**src/rtl/router_input_unit.sv**
```systemverilog
// Per-port router input stage: flit FIFO plus per-packet route latch.
// The route is captured from the head flit and held until the tail leaves.
module router_input_unit #(
  parameter int X_WIDTH    = 2,
  parameter int Y_WIDTH    = 2,
  parameter int FLIT_WIDTH = 32,
  parameter int DEPTH      = 4
) (
  input  logic                       clk,
  input  logic                       rst_n,
  input  logic [FLIT_WIDTH-1:0]      in_flit,
  input  logic                       in_valid,
  output logic                       in_ready,
  output logic [X_WIDTH-1:0]         route_dst_x,
  output logic [Y_WIDTH-1:0]         route_dst_y,
  input  logic [2:0]                 route_sel_in,
  output logic [FLIT_WIDTH-1:0]      out_flit,
  output logic                       out_valid,
  input  logic                       out_ready,
  output logic [2:0]                 out_route,
  output logic                       out_tail,
  output logic                       err_drop,
  output logic [$clog2(DEPTH):0]     count
);

  localparam int PW = $clog2(DEPTH);
  localparam int CW = PW + 1;

  typedef enum logic {
    IDLE,
    ACTIVE
  } state_t;

  logic [FLIT_WIDTH-1:0] mem_q [DEPTH];
  logic [PW-1:0]         rd_ptr_q, rd_ptr_d;
  logic [PW-1:0]         wr_ptr_q, wr_ptr_d;
  logic [CW-1:0]         count_q, count_d;
  logic [2:0]            route_q, route_d;
  state_t                state_q, state_d;

  logic [FLIT_WIDTH-1:0] head;
  logic [1:0]            head_type;
  logic                  empty;
  logic                  push;
  logic                  pop;
  logic                  hs;

  assign head      = mem_q[rd_ptr_q];
  assign head_type = head[FLIT_WIDTH-1:FLIT_WIDTH-2];
  assign empty     = (count_q == '0);

  assign in_ready  = rst_n && (count_q != CW'(DEPTH));
  assign push      = in_valid && in_ready;

  assign out_valid = rst_n && (state_q == ACTIVE) && !empty;
  assign hs        = out_valid && out_ready;

  // Body/tail at the head while idle has no route: discard it.
  assign err_drop  = rst_n && (state_q == IDLE) && !empty
                     && !head_type[0];
  assign pop       = hs || err_drop;

  assign out_flit    = head;
  assign out_route   = route_q;
  assign out_tail    = (state_q == ACTIVE) && head_type[1];
  assign route_dst_x = head[X_WIDTH-1:0];
  assign route_dst_y = head[X_WIDTH+Y_WIDTH-1:X_WIDTH];
  assign count       = count_q;

  always_comb begin
    rd_ptr_d = rd_ptr_q;
    wr_ptr_d = wr_ptr_q;
    count_d  = count_q + CW'(push) - CW'(pop);
    route_d  = route_q;
    state_d  = state_q;
    if (push) wr_ptr_d = wr_ptr_q + 1'b1;
    if (pop)  rd_ptr_d = rd_ptr_q + 1'b1;
    unique case (state_q)
      IDLE: begin
        if (!empty && head_type[0]) begin
          route_d = route_sel_in;
          state_d = ACTIVE;
        end
      end
      ACTIVE: begin
        if (hs && head_type[1]) state_d = IDLE;
      end
      default: state_d = IDLE;
    endcase
  end

  always_ff @(posedge clk) begin
    if (!rst_n) begin
      rd_ptr_q <= '0;
      wr_ptr_q <= '0;
      count_q  <= '0;
      route_q  <= '0;
      state_q  <= IDLE;
    end else begin
      rd_ptr_q <= rd_ptr_d;
      wr_ptr_q <= wr_ptr_d;
      count_q  <= count_d;
      route_q  <= route_d;
      state_q  <= state_d;
    end
  end

  always_ff @(posedge clk) begin
    if (push) mem_q[wr_ptr_q] <= in_flit;
  end

endmodule

```
**config.mk**
```make
export PLATFORM = asap7
export DESIGN_NAME = router_input_unit
export DESIGN_NICKNAME = d
export VERILOG_FILES = /design/src/rtl/router_input_unit.sv
export SDC_FILE = /design/constraint.sdc
export NUM_CORES = 1
export LEC_CHECK = 0
export BUFFER_PORTS_ARGS = -buffer_cell BUFx4_ASAP7_75t_R
export CORE_MARGIN = 1.2
export CORE_UTILIZATION = 26
export CORNER = TC
export DETAILED_ROUTE_END_ITERATION = 10
export PLACE_DENSITY = 0.51
export SKIP_CTS_REPAIR_TIMING = 1
export SLEW_MARGIN = 20
export SYNTH_ARGS = -nofsm -noshare
export SYNTH_HDL_FRONTEND = slang
export SYNTH_SLANG_ARGS = --single-unit
```
**constraint.sdc**
```tcl
# times in ps, capacitances in fF
create_clock -name clk -period 287 [get_ports clk]
set_input_delay 28.7 -clock clk [delete_from_list [all_inputs] [get_ports clk]]
set_output_delay 28.7 -clock clk [all_outputs]
set_load 1 [all_outputs]
```
## Word level (Yosys, flattened, before mapping)

Memories as Yosys holds them, arrays and structs flattened. A register that Yosys moved wholly into a read port is not among the register bits.
Index checks and enable logic that the tools add are counted.

| word-level totals | value |
|---|---|
| output and inout port bits | 46 |
| logic and storage cells | 35 |
| memories | 1 |
| RAM bits | 128 |
| input port bits | 39 |
| bits in registers | 11 |

Memories:

| memory | words | width | read ports | clocked after Yosys merged registers in | wr ports | RTL line | text |
|---|---|---|---|---|---|---|---|
| mem_q | 4 | 32 | 1 | 1 | 1 | 34 | `logic [FLIT_WIDTH-1:0] mem_q [DEPTH];` |

| cells by class | value |
|---|---|
| bitwise logic cells | 1 |
| reduce and logical (&&, ||, !) cells | 16 |
| eq/ne operators | 1 |
| $add $sub $neg | 4 |
| muxes and demuxes | 7 |

Operators by type and width:

| cell | number |
|---|---|
| $logic_and 1x1->1 | 11 |
| $add 2x1->2 const B | 2 |
| $mux 1 | 4 |
| $mux 2 | 2 |
| $add 3x1->3 | 1 |
| $logic_not 3->1 | 1 |
| $ne 3x3->1 const B | 1 |
| $sub 3x1->3 | 1 |
| $logic_not 1->1 | 2 |
| $pmux 1 s2 | 1 |
| $reduce_and 2->1 | 1 |
| $logic_or 1x1->1 | 1 |
| $not 1->1 | 1 |

## Logic depth before layout (Yosys ltp)

Gate-level depths: netlist of run 1.

| logic depth | value |
|---|---|
| depth in word-level cells | 7 |
| gate-level depth with buffers | 10 |
| gate-level depth less buffers | 9 |

## Worst setup path before layout of run 1

OpenSTA, ideal clock, no wires.

| timing path | value |
|---|---|
| path kind | flip-flop to flip-flop |
| start point | register (tool-made name) |
| end point | register count_q[2] (netlist: count[2]) |
| cell stages (with the launch flop) | 11 |
| clock period less this slack | 323.9 ps |
| buffers on the path | 1 |
| slack | -36.9 ps |
| arrival | 306.7 ps |
| required time | 269.8 ps |
| library setup time | 17.2 ps |
| cell sequence | DFFHQNx1 BUFx2 INVx2 AO211x2 AO31x2 AO21x1 AOI21x1 FAx1 XNOR2x2 XNOR2x2 AND2x2 |

RTL lines:

| element | RTL line | text |
|---|---|---|
| to (signal assigned) | 102 | `count_q <= count_d;` |
| to (decl) | 37 | `logic [CW-1:0] count_q, count_d;` |

==> results of run 1 <==
how the worst max path moves through the flow:
| stage | end |
|---|---|
| after floorplan | count[2]$_SDFF_PN0_ |
| after global placement | count[2]$_SDFF_PN0_ |
| after detailed placement | count[2]$_SDFF_PN0_ |
| after CTS | out_tail |
| after global routing | out_flit[12] |
| final | out_flit[12] |
final cells by class:
class                           count  area (µm²)
Fill cell                        1699         239
Multi-Input combinational cell    471        46.8
Sequential cell                   141        41.2
Timing Repair Buffer              224        24.0
Clock buffer                       32        6.07
Tap cell                          140        4.08
Inverter                           44        2.00
worst register-to-register path, stage delays in order, from the launching register on:
cell and delay [ps]:
DFFHQNx3 78, BUFx6f 27, INVx5 9, AOI211x1 20, OA31x2 31, OR3x1 37
BUFx6f 22, FAx1 24, XNOR2x2 41, XNOR2x2 28, AND2x2 19
synth_stat cells:
cell / count
DFFHQNx1: 141
NOR2x1: 127
AO21x2: 100
AO21x1: 59
NAND2x1: 44
INVx1: 43
OA211x2: 35
OAI21x1: 35
OR2x2: 30
BUFx2: 24
BUFx12f: 15
BUFx3: 14
AND2x2: 8
OA21x2: 5
AND3x1: 4
XNOR2x2: 4
AND3x2: 3
AOI21x1: 3
AND4x1: 2
AO211x2: 2
AOI211x1: 2
BUFx4f: 2
AND3x4: 1
AO31x2: 1
BUFx6f: 1
FAx1: 1
INVx2: 1
NAND2x2: 1
NAND3x1: 1
OA31x2: 1
OR3x1: 1
OR4x1: 1
power by group through the flow:
stage	logic (µW)	registers (µW)	clock network, µW
after floorplan	892	1210	0
after global placement	1240	1220	0
after detailed placement	1250	1220	0
after CTS	1250	1200	668
after global routing	1430	1220	686
final	1360	1200	656
metrics by stage:
stage	instance area [µm²]	TNS, ps	hold slack, ps	util
floorplan	96.8	-32.5	35.9	-
global placement	107	-116	51.9	0.293
detailed placement	107	-116	51.9	0.293
CTS	113	-3649	-29.6	0.310
global route	124	-3832	4.81	0.342
finish	124	-2776	10.5	0.342
placed cells by master (no fill, tap or decap), types with 35 or more instances in the layout:
cell type / synthesis / final
AO21x1: 59 / 56
OAI21x1: 35 / 35
NOR2x1: 127 / 127
BUFx4: 0 / 74
DFFHQNx1: 141 / 138
NAND2x1: 44 / 41
BUFx2: 24 / 77
INVx1: 43 / 42
AO21x2: 100 / 103
OA211x2: 35 / 35
routing by layer:
metal	global-route usage	wire (µm)
M7	0	0
M6	0	0
M5	0.0150	51
M4	0.0230	136
M3	0.0870	944
M2	0.124	1030
flip-flops by register name, indices dropped and copies added (netlist names), named ones only:
name	cells
count	3
wr_ptr_q	2
state_q	1
mem_q	128
out_route	3
rd_ptr_q	2
cells by family after synthesis:
| logic type | after synthesis | share of synthesized area |
|---|---|---|
| compound gates | 243 | 0.265 |
| xor+xnor | 4 | 0.00663 |
| fa+ha+maj | 1 | 0.00211 |
| buf+inv | 100 | 0.0954 |
| flops | 141 | 0.425 |
| simple gates | 223 | 0.205 |
==> impl_results.md, run 1 <==
- Run status: complete, but fails checks
- Violated checks: setup timing
- Synthesized Nets: 752
- Global-route wire length before repair: 3.02 mm
- Yosys cell types: 32
- WL final: 2.16 mm
- CTS Buf Count: 17
- Largest net degree at the start of global routing: 94
- Vias per cell: 6.22
- # DRC: 0
- Worst setup EP type: output pin
- Crit-path max cell delay: 78 ps
- Proportion of layout cells with a drive suffix above 1: 0.503
- Comb pwr share: 0.423
- Nets: 939
- Die Wd: 21.7 µm
- Leading area contributor after synthesis: DFFHQNx1
- Row count: 70
- Clock share of power: 0.204
- Worst reg-to-reg path cell count: 10
- Diodes inserted: 0
- Syn Inst Count: 712
- Maxcap violations: 0
- Clock transition at path regs: 16 ps
- Post-Syn Area: 96.7 µm²
- Hold Path Origin: rst_n
- CP cell instances: BUFx12f, BUFx3, BUFx8, OA211x2, AO21x1, BUFx4
- Seq/Total Area, Yosys: 0.425
- Hpwl dp: 1.25 mm
- Root Driver: BUFx4
- Vias in the first global route: 5699
- WP buf/inv: 4
- Area growth, synth to finish: 28.4%
- Stages on worst setup path: 6
- Final Cycle Share: 1.25
- DP Cell Count: 921
- Worst EP required: 258 ps
- Power Dens Cells: 25900 nW/µm²
- Tot Pwr: 3220 µW
- Crit path max fanout: 11
- Initial core utilization: 0.266
- Crit path max-delay family: buffers and inverters
- Die ar.: 470 µm²
- Min-Delay Path Class: in2reg
- # IOs: 85
- Slowest-stage cell, CP: DFFHQNx3
- Fmax: 2790 MHz
- P_leak: 0.128 µW
- Worst Hold Depth: 4
- CP arrival: 330 ps
- WS Path Type: reg2out
- GR Util All Layers: 0.0505
- Hold endpoint: rd_ptr_q[0]$_SDFFE_PN0P_
- Synth top area share: 0.425
- Worst-skew pair later-pin latency: 85 ps
- Hold Vio Cnt, Final: 0
- GP Congestion: 0.514
- Worst-Margin Slew: 90.2 ps
- Final max-slew violation count: 0
- Count of final setup violators: 92
- Worst Skew: 5.68 ps
- Worst reg2reg setup slack: -62 ps
- Die Ht: 21.7 µm
- Port buffer count: 84
- GRT overflow: 0
- DR pass1 iterations: 3
- Wirelength per Cell: 2.06 µm
- Dominant cells by area after synthesis: DFFHQNx1 43%, NOR2x1 11%, AO21x2 11%
- Sw Pwr: 906 µW
- Internal power: 2310 µW
- DP Worst Slack: -43.9 ps
- Vias post-DR: 6542
- Max transition margin: 0.718
- Yosys reg bits: 141
- ANT nets after route: 0
- RSZ-0062 raised after global routing: yes
- CTS Sinks: 141
- Worst vdd ir: 5760 µV
- Core area: 363 µm²
- Synth Warn #: 1
- Mean post-synth cell area: 0.136 µm²
- R2r endpoint: count[2]$_SDFF_PN0_
- Sw frac: 0.282
- Fin cells: 1052
- Sequential power share: 0.373
- CTS tree: done
- Crit path launch type: flip-flop
- Bufs on Longest Clock Path: 2
- H-tree lvl count: 4
- Final min period: 358 ps
- Final Worst Setup Slack: -71.5 ps
- 1st-iter DRT viols: 77
(Power assumes the default switching activity.)
==> run 2: changes to the inputs <==
- PLACE_DENSITY: 0.51 -> unset
==> run 2 against run 1 <==
The run still ends with setup timing unresolved. Via count up 2.4%. Critical path depth up 1. Sequential cell count unchanged. Wire length up 0.60%. Clock skew down 0.45 ps. Total power about the same. Clock power about the same. Setup slack better by 6.3 ps. Final cell count unchanged. Global-route usage down 0.18 points. Non-clock buffer count down 1. Critical path type unchanged. Largest cell class unchanged.
==> impl_results.md, run 2 (same netlist as run 1, synthesis figures left out) <==
- Run status: complete, but fails checks
- Violated checks: setup timing
- Die ar.: 470 µm²
- Largest net degree at the start of global routing: 49
- Row count: 70
- DR pass1 iterations: 3
- DP Cell Count: 924
- Max transition margin: 0.809
- Final Cycle Share: 1.23
- Vias in the first global route: 5648
- Global-route wire length before repair: 2.93 mm
- Count of final setup violators: 50
- Most common cell after layout, fill and taps aside: DFFHQNx1
- GR Util All Layers: 0.0487
- Hold Vio Cnt, Final: 0
- P_leak: 0.129 µW
- Die Wd: 21.7 µm
- RSZ-0062 raised after global routing: yes
- Register with the most flip-flops: mem_q
- Area growth, synth to finish: 29.3%
- WL final: 2.18 mm
- Crit path launch type: flip-flop
- Crit-path max cell delay: 76 ps
- Bufs on Longest Clock Path: 2
- Die Ht: 21.7 µm
- CTS Buf Count: 17
- Nets: 939
- Clock transition at path regs: 16 ps
- Proportion of layout cells with a drive suffix above 1: 0.508
- Final min period: 352 ps
- Worst EP required: 258 ps
- Worst-skew pair later-pin latency: 84 ps
- H-tree lvl count: 4
- Number of flip-flops in the largest register: 128
- # IOs: 85
- Slowest-stage cell, CP: DFFHQNx3
- 1st-iter DRT viols: 112
- Fin cells: 1052
- Core area: 363 µm²
- Maxcap violations: 0
- Final Worst Setup Slack: -65.2 ps
- Hpwl dp: 1.25 mm
- Worst-Margin Slew: 61.2 ps
- Wirelength per Cell: 2.07 µm
- Power Dens Cells: 25800 nW/µm²
- Worst Skew: 5.23 ps
- Crit path max fanout: 7
- WS Path Type: reg2out
- Vias post-DR: 6702
- Hold_ws: 10.6 ps
- Worst reg-to-reg path cell count: 11
- Root Driver: BUFx4
- CP cell instances: BUFx12f, BUFx16f, BUFx12f, NAND2x1, OA211x2, AO21x1, BUFx4f
- Post-route cell area: 125 µm²
- # DRC: 0
- GP Congestion: 0.522
- Final max-slew violation count: 0
- Most frequent cells in the layout: 139 x DFFHQNx1, 125 x NOR2x1, 105 x AO21x2
- Min-Delay Path Class: in2reg
- CTS Sinks: 141
- Worst path most repeated cell: BUFx12f
- ANT nets after route: 0
- GRT overflow: 0
- CP arrival: 323 ps
- Port buffer count: 84
- Final TNS setup: -2281 ps
- CTS tree: done
- Vias per cell: 6.37
- Worst Hold Depth: 4
- Worst vdd ir: 5950 µV
- Diodes inserted: 0
- Fmax: 2840 MHz
- Worst setup EP type: output pin
- Initial core utilization: 0.266
- DP Area: 107 µm²
-- run 2: cell count changes in the layout (fill, tap and decap cells not counted), sizes merged --
cell / previous run / this run
BUF: 256 / 246
INV: 44 / 53
AND3: 8 / 9
-- run 2: where the power goes --
| group | internal (µW) | switching, µW | leakage [µW] |
|---|---|---|---|
| combinational | 864 | 499 | 0.0886 |
| clock | 407 | 251 | 0.00900 |
| sequential | 1010 | 187 | 0.0318 |
| total | 2280 | 937 | 0.129 |
-- run 2: critical path, delay by kind of cell (launching register included) --
family / cells / cell delay [ps]
buffers and inverters: 4 / 89
DFF: 1 / 76
AOI/OAI and AO/OA: 2 / 61
and+or+nand+nor: 1 / 8
-- run 2: routing by layer --
layer / vias to the layer above / track usage / routed length (µm)
M5: 0 / 0.0156 / 44
M4: 43 / 0.0205 / 150
M1: 2721 / - / -
M3: 272 / 0.0833 / 960
M7: - / 0 / 0
M2: 3666 / 0.121 / 1020
M6: 0 / 0 / 0
-- run 2: per-stage QoR --
step            util  worst slack (ps)  power (µW)
2_1_floorplan      -             -32.5        2100
3_3_place_gp   0.294             -38.3        2470
3_5_place_dp   0.294             -40.4        2470
4_1_cts        0.311              -114        3130
5_1_grt        0.344             -79.4        3330
6_report       0.344             -65.2        3220
-- run 2: cell type report --
| type | count | area [µm²] |
|---|---|---|
| clock buffer | 23 | 5.31 |
| clock inverter | 9 | 0.773 |
| fill | 1675 | 238 |
| inverter | 44 | 1.97 |
| multi-input combinational | 472 | 47.3 |
| sequential | 141 | 41.2 |
| tap | 140 | 4.08 |
| timing repair buffer | 223 | 24.5 |
-- run 2: final timing paths --
check                                             from                       end  slack, ps
worst max-delay path                         flip-flop              out_flit[13]        -65
worst min-delay path                             rst_n  rd_ptr_q[0]$_SDFFE_PN0P_         11
worst max register to register               flip-flop       count[2]$_SDFF_PN0_        -60
worst min register to register  mem_q[3][31]$_DFFE_PP_    mem_q[3][31]$_DFFE_PP_         52
==> run 3: changes to the inputs <==
- CORE_ASPECT_RATIO: unset -> 0.75
==> run 3 against run 2 <==
The flow still finishes with violations (setup timing). Clock skew rose by 2.6 ps. Critical path depth fell by 3. Maximum frequency fell by 4.3%. Via count fell by 5.0%. Clock-buffer cell count rose by 1. Non-clock buffer count fell by 25. Sequential cell count did not move. Register-to-register slack got worse by 5 ps. Critical endpoint is now out_flit[12]. Largest cell class unchanged. Highest routed layer unchanged.
==> impl_results.md, run 3 (same netlist as run 1, synthesis figures left out) <==
- Violated checks: setup timing
- Run status: complete, but fails checks
- CP arrival: 339 ps
- Global-route wire length before repair: 2.98 mm
- Bufs on Longest Clock Path: 2
- Area growth, synth to finish: 25.6%
- Worst setup EP type: output pin
- Diodes inserted: 0
- Min-Delay Path Class: in2reg
- 1st-iter DRT viols: 158
- CTS tree: done
- Hpwl dp: 1.32 mm
- Fillers: 1626
- Root Driver: BUFx8
- Post-route cell area: 121 µm²
- RSZ-0062 raised after global routing: yes
- Max transition margin: 0.673
- Fin util: 0.332
- Vias in the first global route: 5702
- Maxcap violations: 0
- DR pass1 iterations: 4
- Vias per cell: 6.32
- Area used by multi-input combinational logic: 46.9 µm²
- Hold_ws: 2.96 ps
- # IOs: 85
- Final min period: 368 ps
- Final Worst Setup Slack: -81.1 ps
- GP Congestion: 0.521
- Crit path launch type: flip-flop
- Worst-skew pair later-pin latency: 82 ps
- ANT nets after route: 0
- H-tree lvl count: 4
- Worst-Margin Slew: 105 ps
- Wirelength per Cell: 1.95 µm
- Most common cell after layout, fill and taps aside: DFFHQNx1
- Tot Pwr: 3310 µW
- Clock transition at path regs: 13 ps
- Most frequent cells in the layout: 139 x DFFHQNx1, 126 x NOR2x1, 102 x AO21x2
- GR Util All Layers: 0.0505
- Count of final setup violators: 40
- CTS Buf Count: 17
- Initial core utilization: 0.265
- WL M4: 140 µm
- Final max-slew violation count: 0
- DP Area: 106 µm²
- Vias post-DR: 6366
- Die Ht: 19.1 µm
- Nets: 913
- CTS Sinks: 141
- P_leak: 0.121 µW
- Number of flip-flops in the largest register: 128
- Die Wd: 24.7 µm
- WL final: 1.96 mm
- Worst EP required: 258 ps
- Port buffer count: 84
- Final Cycle Share: 1.28
- GRT overflow: 0
- # DRC: 0
- Largest net degree at the start of global routing: 52
- Hold Vio Cnt, Final: 0
- Row count: 61
- DP Worst Slack: -44.4 ps
- WL M2: 903 µm
- Core area: 366 µm²
- WS Path Type: reg2out
- Die ar.: 471 µm²
- Proportion of layout cells with a drive suffix above 1: 0.484
- Crit path max fanout: 51
- Register area: 41.2 µm²
- Power Dens Cells: 27300 nW/µm²
- Worst vdd ir: 5940 µV
- M3 Routed Length: 860 µm
- Fmax: 2720 MHz
- Register with the most flip-flops: mem_q
- Worst Skew: 7.85 ps
-- run 3: cell count changes in the layout (fill, tap and decap cells not counted), moves of 5 or more --
cell     delta
BUFx10     -15
NAND2x2     -5
BUFx4      +16
BUFx16f    +14
BUFx2       -7
BUFx6f     -11
NAND2x1     +5
BUFx4f     -13
BUFx12f     -5
-- run 3: area by class of cell --
class | count | area share
sequential | 141 | 0.339
inverter | 44 | 0.0162
clock buffer | 24 | 0.0571
tap | 122 | 0.0293
clock inverter | 8 | 0.00804
timing repair buffer | 198 | 0.164
multi-input combinational | 471 | 0.386
-- run 3: per-stage QoR --
stage	TNS, ps	std cells
after global routing	-2801	1008
after CTS	-3237	939
after global placement	-126	907
after floorplan	-32.5	712
after detailed placement	-126	907
final	-2328	1008
-- run 3: layer usage --
| metal | track usage | part of all wire | vias up |
|---|---|---|---|
| M5 | 0.0177 | 0.029 | 0 |
| M1 | - | - | 2666 |
| M6 | 0 | 0 | 0 |
| M7 | 0 | 0 | - |
| M2 | 0.123 | 0.46 | 3397 |
| M3 | 0.0866 | 0.44 | 229 |
| M4 | 0.0226 | 0.071 | 74 |
-- run 3: worst max-delay path, cell delays in order (launching register included) --
cell and delay [ps]:
DFFHQNx3 87, BUFx12f 32, OA211x2 55, AO21x1 26, BUFx4 28
-- run 3: final timing paths --
kind	startpoint	to	slack, ps	cells past startpoint
setup / recovery	flip-flop	out_flit[12]	-81	4
hold / removal	in_flit[22]	mem_q[0][22]$_DFFE_PP_	3	3
setup reg to reg	flip-flop	count[2]$_SDFF_PN0_	-65	9
hold reg to reg	mem_q[2][31]$_DFFE_PP_	mem_q[2][31]$_DFFE_PP_	52	1
-- run 3: power by group --
group	internal, µW	total [µW]	switching (µW)	leakage (µW)
clock	529	812	284	0.0118
sequential	1020	1200	184	0.0318
combinational	821	1300	477	0.0771
